### src/rtl/integrate_sched_pkg.sv
// rtl/integrate_sched_pkg.sv - shared ceil-log2, ID width derivation and tag layout for integrate_sched
package integrate_sched_pkg;

  // Tag id field is sized for up to 256 requesters; users slice off the low id_width() bits.
  localparam int TAG_ID_MAX_W = 8;

  function automatic int clog2(input int n);
    int r;
    r = 0;
    while ((1 << r) < n) r = r + 1;
    return r;
  endfunction

  function automatic int id_width(input int req_num);
    return (clog2(req_num) < 1) ? 1 : clog2(req_num);
  endfunction

  typedef struct packed {
    logic                    valid;
    logic                    last;
    logic [TAG_ID_MAX_W-1:0] id;
  } tag_t;

endpackage

### src/rtl/integrate_sched_if.sv
// rtl/integrate_sched_if.sv - requester-side and result-side bus of integrate_sched
interface integrate_sched_if #(
  parameter int IN_NUM    = 4,
  parameter int BIT_WIDTH = 8,
  parameter int REQ_NUM   = 3,
  parameter int ACC_WIDTH = 16
) ();
  localparam int ID_W = integrate_sched_pkg::id_width(REQ_NUM);

  logic [REQ_NUM-1:0]                    in_req;
  logic [REQ_NUM-1:0]                    in_last;
  logic [0:REQ_NUM*IN_NUM*BIT_WIDTH-1]   in_values;
  logic [REQ_NUM-1:0]                    in_ack;
  logic                                  out_valid;
  logic [ID_W-1:0]                       out_id;
  logic [ACC_WIDTH-1:0]                  out_value;

  modport master (
    output in_req, in_last, in_values,
    input  in_ack, out_valid, out_id, out_value
  );

  modport slave (
    input  in_req, in_last, in_values,
    output in_ack, out_valid, out_id, out_value
  );
endinterface

### src/rtl/integrate.sv
// rtl/integrate.sv - pipelined binary adder tree, one register per level, sum wraps at BIT_WIDTH
module integrate import integrate_sched_pkg::*; #(
  parameter int IN_NUM    = 4,
  parameter int BIT_WIDTH = 8
) (
  input  logic                            clock,
  input  logic [0:IN_NUM*BIT_WIDTH-1]     in_values,
  output logic [BIT_WIDTH-1:0]            out_value
);
  localparam int L = clog2(IN_NUM);
  localparam int P = 1 << L;

  logic [BIT_WIDTH-1:0] leaf [P];

  always_comb begin
    for (int i = 0; i < P; i++) leaf[i] = '0;
    for (int i = 0; i < IN_NUM; i++) leaf[i] = in_values[i*BIT_WIDTH +: BIT_WIDTH];
  end

  generate
    if (L == 0) begin : g_wire
      assign out_value = leaf[0];
    end else begin : g_tree
      // Heap layout: node n sums nodes 2n and 2n+1; indices P..2P-1 are the leaves.
      logic [BIT_WIDTH-1:0] node_q [1:P-1];
      logic [BIT_WIDTH-1:0] heap   [1:2*P-1];

      always_comb begin
        for (int n = 1; n < P; n++) heap[n] = node_q[n];
        for (int i = 0; i < P; i++) heap[P+i] = leaf[i];
      end

      always_ff @(posedge clock) begin
        for (int n = 1; n < P; n++) node_q[n] <= heap[2*n] + heap[2*n+1];
      end

      assign out_value = node_q[1];
    end
  endgenerate
endmodule

### src/rtl/rr_arbiter.sv
// rtl/rr_arbiter.sv - round-robin arbiter, one-hot grant, pointer moves past each winner
module rr_arbiter import integrate_sched_pkg::*; #(
  parameter int REQ_NUM = 3,
  parameter int ID_W    = id_width(REQ_NUM)
) (
  input  logic               clock,
  input  logic               reset,
  input  logic [REQ_NUM-1:0] req_i,
  output logic [REQ_NUM-1:0] grant_o,
  output logic [ID_W-1:0]    grant_id_o,
  output logic               grant_valid_o
);
  logic [ID_W-1:0] ptr_q, ptr_d;

  function automatic int wrap_idx(input int base, input int k);
    return (base + k >= REQ_NUM) ? base + k - REQ_NUM : base + k;
  endfunction

  // Scan from farthest to nearest so the requester closest to ptr wins.
  always_comb begin
    grant_o       = '0;
    grant_id_o    = '0;
    grant_valid_o = 1'b0;
    ptr_d         = ptr_q;
    if (!reset) begin
      for (int k = REQ_NUM - 1; k >= 0; k--) begin
        if (req_i[wrap_idx(int'(ptr_q), k)]) begin
          grant_o                              = '0;
          grant_o[wrap_idx(int'(ptr_q), k)]    = 1'b1;
          grant_id_o                           = ID_W'(wrap_idx(int'(ptr_q), k));
          grant_valid_o                        = 1'b1;
        end
      end
      if (grant_valid_o) ptr_d = ID_W'(wrap_idx(int'(grant_id_o), 1));
    end
  end

  always_ff @(posedge clock) begin
    if (reset) ptr_q <= '0;
    else       ptr_q <= ptr_d;
  end
endmodule

### src/rtl/integrate_sched.sv
// rtl/integrate_sched.sv - round-robin sharing of one integrate tree with per-requester packet sums
// Optional INTEG_SCHED_OUTREG_EN adds one output register stage (latency L+2).
module integrate_sched import integrate_sched_pkg::*; #(
  parameter int IN_NUM    = 4,
  parameter int BIT_WIDTH = 8,
  parameter int REQ_NUM   = 3,
  parameter int ACC_WIDTH = 16
) (
  input  logic               clock,
  input  logic               reset,
  integrate_sched_if.slave   bus
);
  localparam int L       = clog2(IN_NUM);
  localparam int ID_W    = id_width(REQ_NUM);
  localparam int SLICE_W = IN_NUM * BIT_WIDTH;

  logic [REQ_NUM-1:0]   grant;
  logic [ID_W-1:0]      grant_id;
  logic                 grant_valid;
  logic [0:SLICE_W-1]   tree_in;
  logic [BIT_WIDTH-1:0] tree_sum;
  tag_t                 tag_in, tag_out;

  rr_arbiter #(.REQ_NUM(REQ_NUM), .ID_W(ID_W)) u_arb (
    .clock         (clock),
    .reset         (reset),
    .req_i         (bus.in_req),
    .grant_o       (grant),
    .grant_id_o    (grant_id),
    .grant_valid_o (grant_valid)
  );

  assign bus.in_ack = grant;

  always_comb begin
    tree_in      = '0;
    tag_in       = '0;
    tag_in.valid = grant_valid;
    tag_in.last  = |(grant & bus.in_last);
    tag_in.id    = TAG_ID_MAX_W'(grant_id);
    if (grant_valid) tree_in = bus.in_values[int'(grant_id)*SLICE_W +: SLICE_W];
  end

  integrate #(.IN_NUM(IN_NUM), .BIT_WIDTH(BIT_WIDTH)) u_tree (
    .clock     (clock),
    .in_values (tree_in),
    .out_value (tree_sum)
  );

  generate
    if (L == 0) begin : g_tag_wire
      assign tag_out = tag_in;
    end else begin : g_tag_pipe
      tag_t tag_q [L];
      always_ff @(posedge clock) begin
        if (reset) begin
          for (int i = 0; i < L; i++) tag_q[i] <= '0;
        end else begin
          tag_q[0] <= tag_in;
          for (int i = 1; i < L; i++) tag_q[i] <= tag_q[i-1];
        end
      end
      assign tag_out = tag_q[L-1];
    end
  endgenerate

  logic [ID_W-1:0]      tag_id;
  logic                 tag_id_unused;
  logic [ACC_WIDTH-1:0] acc_q [REQ_NUM];
  logic [ACC_WIDTH-1:0] sum_d;
  logic                 out_valid_q;
  logic [ID_W-1:0]      out_id_q;
  logic [ACC_WIDTH-1:0] out_value_q;

  assign tag_id        = tag_out.id[ID_W-1:0];
  assign tag_id_unused = ^tag_out.id;
  assign sum_d         = acc_q[tag_id] + ACC_WIDTH'(tree_sum);

  always_ff @(posedge clock) begin
    if (reset) begin
      for (int r = 0; r < REQ_NUM; r++) acc_q[r] <= '0;
      out_valid_q <= 1'b0;
      out_id_q    <= '0;
      out_value_q <= '0;
    end else begin
      out_valid_q <= 1'b0;
      if (tag_out.valid) begin
        if (tag_out.last) begin
          out_valid_q   <= 1'b1;
          out_id_q      <= tag_id;
          out_value_q   <= sum_d;
          acc_q[tag_id] <= '0;
        end else begin
          acc_q[tag_id] <= sum_d;
        end
      end
    end
  end

`ifdef INTEG_SCHED_OUTREG_EN
  logic                 outreg_valid_q;
  logic [ID_W-1:0]      outreg_id_q;
  logic [ACC_WIDTH-1:0] outreg_value_q;

  always_ff @(posedge clock) begin
    if (reset) begin
      outreg_valid_q <= 1'b0;
      outreg_id_q    <= '0;
      outreg_value_q <= '0;
    end else begin
      outreg_valid_q <= out_valid_q;
      outreg_id_q    <= out_id_q;
      outreg_value_q <= out_value_q;
    end
  end

  assign bus.out_valid = outreg_valid_q;
  assign bus.out_id    = outreg_id_q;
  assign bus.out_value = outreg_value_q;
`else
  assign bus.out_valid = out_valid_q;
  assign bus.out_id    = out_id_q;
  assign bus.out_value = out_value_q;
`endif
endmodule

### src/flat_wrapper.sv
// flat-port wrapper written by rule: the top's interface ports become plain ports
module integrate_sched_flat import integrate_sched_pkg::*;
#(
  parameter int IN_NUM    = 4,
  parameter int BIT_WIDTH = 8,
  parameter int REQ_NUM   = 3,
  parameter int ACC_WIDTH = 16
)
  (clock, reset, bus_in_req, bus_in_last, bus_in_values, bus_in_ack, bus_out_valid, bus_out_id, bus_out_value);
  integrate_sched_if #(.IN_NUM(IN_NUM), .BIT_WIDTH(BIT_WIDTH), .REQ_NUM(REQ_NUM), .ACC_WIDTH(ACC_WIDTH)) bus_i ();
  input  logic clock;
  input  logic reset;
  input wire logic [$bits(bus_i.in_req)-1:0] bus_in_req;
  input wire logic [$bits(bus_i.in_last)-1:0] bus_in_last;
  input wire logic [$bits(bus_i.in_values)-1:0] bus_in_values;
  output wire logic [$bits(bus_i.in_ack)-1:0] bus_in_ack;
  output wire logic [$bits(bus_i.out_valid)-1:0] bus_out_valid;
  output wire logic [$bits(bus_i.out_id)-1:0] bus_out_id;
  output wire logic [$bits(bus_i.out_value)-1:0] bus_out_value;
  assign bus_i.in_req = bus_in_req;
  assign bus_i.in_last = bus_in_last;
  assign bus_i.in_values = bus_in_values;
  assign bus_in_ack = bus_i.in_ack;
  assign bus_out_valid = bus_i.out_valid;
  assign bus_out_id = bus_i.out_id;
  assign bus_out_value = bus_i.out_value;
  integrate_sched #(.IN_NUM(IN_NUM), .BIT_WIDTH(BIT_WIDTH), .REQ_NUM(REQ_NUM), .ACC_WIDTH(ACC_WIDTH)) u_core (.clock(clock), .reset(reset), .bus(bus_i));
endmodule
### config.mk
export PLATFORM = asap7
export DESIGN_NAME = integrate_sched_flat
export DESIGN_NICKNAME = d
export VERILOG_FILES = /design/src/rtl/integrate_sched_pkg.sv /design/src/rtl/integrate_sched_if.sv /design/src/rtl/integrate.sv /design/src/rtl/rr_arbiter.sv /design/src/rtl/integrate_sched.sv /design/src/flat_wrapper.sv
export SDC_FILE = /design/constraint.sdc
export NUM_CORES = 1
export LEC_CHECK = 0
export BUFFER_PORTS_ARGS = -buffer_cell BUFx2_ASAP7_75t_R
export CELL_PAD_IN_SITES_DETAIL_PLACEMENT = 1
export CELL_PAD_IN_SITES_GLOBAL_PLACEMENT = 2
export CORE_ASPECT_RATIO = 0.8
export CORE_MARGIN = 2
export CORE_UTILIZATION = 38
export CORNER = WC
export CTS_BUF_LIST = BUFx8_ASAP7_75t_R
export DETAILED_ROUTE_END_ITERATION = 10
export GPL_TIMING_DRIVEN = 0
export PLACE_DENSITY = 0.85
export SYNTH_ARGS = -nofsm -noshare
export SYNTH_HDL_FRONTEND = slang
export SYNTH_HIERARCHICAL = 1
export SYNTH_MINIMUM_KEEP_SIZE = 0
export SYNTH_SLANG_ARGS = --single-unit
### constraint.sdc
# times in ps, capacitances in fF
create_clock -name clock -period 884 [get_ports clock]
set_input_delay 176.8 -clock clock [delete_from_list [all_inputs] [get_ports clock]]
set_output_delay 176.8 -clock clock [all_outputs]
set_load 1 [all_outputs]
==> metrics.cfg <==
[timing]
fin_worst_skew_ps=6.162
timing_worst_slew_pin_value_ps=180.7
period_share_pct=87.74
rsz0062_at_grt=no
period_minus_slack_ps=775.6
setup_violations=0
fmax_mhz=1289
slew_headroom_pct=43.54
tns_ps=0
final_hold_viol_count=0
drv_slew=0

[clock_tree]
cts_buffer_depth=2
insertion_delay_ps=89
cts_inserted_buffers=17
postCtsResizedCells=0
path_clk_slew_ps=22
cts_tree=done
postCtsSetupRepairBufs=0
root_buffer=BUFx8
holdBufCountCts=0
clock_sinks=117
cts_htree_levels=4

[worst_setup_path]
start_kind=primary input
timing.rr.start=u_core/g_tag_pipe.tag_q[0][11]
worstPathRequired_ps=961
end_kind=register
worstSetupStartpoint=reset
cp.arrival_ps=853
critical_path_class=in2reg
worst-path-max-fanout=10

[drt]
firstDrtPassIters=3
first_iter_violations=162
wl_microns=2586
antenna_left=0
wl_per_cell_microns=2.330
vias=7857
drc_errors=0
viasPerCell=7.078

[status]
run_status=finished clean

[synthesis]
postSynthCellCount=846
syn_nets=954
avgSynthCellArea_sq_um=0.1274
synth_cell_types=42
synth_seq_cells=117
yosys.area.top_type=DFFHQNx1
seq_area_frac_synth_pct=31.64
synthTopCellsByArea=DFFHQNx1 32%, AND2x2 7.9%, AO21x1 6.7%
netlist_area_sq_um=107.8
synth_top_area_share_pct=31.64
ys.warnings.count=36

[power]
power_leakage_uw=1.688
power_density_mw_per_mm2=2867
vdd_ir_drop_max_mv=1.201

[run]
max-cap-violations=0

[floorplan]
die_h_microns=19.07
dieArea_sq_um=435.3
die_w_microns=22.83
coreArea_sq_um=278.3
boundaryPins=126
placementRows=55
start_util_pct=38.75

[cells_and_area]
final_common_cell=BUFx2
drive_gt1_share_pct=49.60
area_delta_synth_final_pct=15.17
layout_common_cells=182 x BUFx2, 117 x DFFHQNx1, 97 x AND2x2
antennaDiodeCount=0
nets=1098
fill_cells=1833
final_area_sq_um=124.2

[placement]
gp_congestion=0.5549
dp_hpwl_microns=2088
postPlaceCellArea_sq_um=120.1
portBuffers=125

[global_routing]
grt_max_degree=17
grt_usage_pct=7.114
overflow=0
grt_pass1_vias=7521
grt_pass1_wl_microns=3982

[worst_hold_path]
hold_class=reg2reg
min_from=u_core/g_tag_pipe.tag_q[0][0]

==> synthesized netlist by cell type (all sizes together) <==
master and count:
DFFHQN 117, AND2 97, AO21 82, INV 80, BUF 63, NAND2 43, OA211 34, AO22 32
OR2 31, OAI21 30, XOR2 29, OA21 28, OAI22 28, XNOR2 27, AND3 22, NOR2 19
MAJ 18, AOI21 11, OR3 11, AND4 6, AO31 5, AO33 4, FA 4, AO211 3
AO221 3, AO222 3, NAND3 3, OA222 3, AND5 2, AO32 2, AOI22 2, OR4 2
OA22 1, OA31 1
==> power breakdown <==
| part | total (uW) | internal [uW] | switching (uW) |
|---|---|---|---|
| Sequential | 145 | 139 | 5.90 |
| Combinational | 102 | 55.4 | 45.6 |
| Clock | 108 | 59.8 | 48.6 |
| Total | 356 | 254 | 100 |
==> metrics by stage <==
stage	utilization (%)	total power [uW]	worst slack (ps)	instances	hold WS (ps)
2_1_floorplan	-	234.0	123.2	846	71.70
3_3_place_gp	43.18	251.6	11.75	1081	72.18
3_5_place_dp	43.18	252.1	9.924	1081	72.43
4_1_cts	44.63	357.7	101.4	1110	72.69
5_1_grt	44.63	367.2	77.51	1110	73.83
6_report	44.63	356.0	108.4	1110	72.50
==> critical path, stage by stage <==
cell and delay, ps:
BUFx2 33, INVx1 32, AND4x2 55, AO21x1 57, INVx1 56, BUFx2 61
AO21x1 39, AO22x1 39, AND2x2 35, AND2x2 34, FAx1 42, INVx1 22
AO21x1 39, AO221x1 47, NAND2x1 22, XNOR2x2 56
==> per-layer routing <==
| layer | track usage, % | wire, microns |
|---|---|---|
| M5 | 1.857 | 93 |
| M4 | 4.714 | 325 |
| M3 | 12.50 | 1086 |
| M6 | 0 | 0 |
| M7 | 0 | 0 |
| M2 | 15.96 | 1081 |
==> path summary, 6_finish.rpt <==
path                                              to  slack, ps  cells past startpoint
hold reg to reg       u_core/g_tag_pipe.tag_q[0][10]         72                      1
setup reg to reg                 u_core/acc_q[0][13]        117                     15
hold / removal        u_core/g_tag_pipe.tag_q[0][10]         72                      1
setup / recovery  u_core/u_tree/g_tree.node_q[0][14]        108                     16
==> cell families (layout without fill, tap and decap cells) <==
logic type,Yosys count,after routing,share of synthesized area (%)
compound gates,272,272,29.57
xor+xnor,56,56,8.438
fa+ha+maj,22,22,2.948
buf+inv,143,297,7.870
flops,117,117,31.64
simple gates,236,236,19.53
==> flip-flops by register name (all words and copies together), names as in the netlist <==
signal,cells
u_core/acc_q,64
u_core/u_tree/g_tree.node_q,24
u_core/u_arb/ptr_q,2
u_core/bus.out_value,16
u_core/g_tag_pipe.tag_q,8
u_core/bus.out_valid,1
u_core/bus.out_id,2
==> cell type report <==
cell class | count | area, sq um | area share, %
clock inverters | 10 | 0.7144 | 0.5753
inverters | 80 | 3.543 | 2.853
flip-flops and latches | 117 | 34.12 | 27.47
clock buffers | 19 | 3.324 | 2.677
plain buffers | 63 | 4.943 | 3.980
multi-input cells | 586 | 65.22 | 52.52
repair buffers | 125 | 9.113 | 7.338
well taps | 110 | 3.208 | 2.583
(Power assumes the default switching activity.)
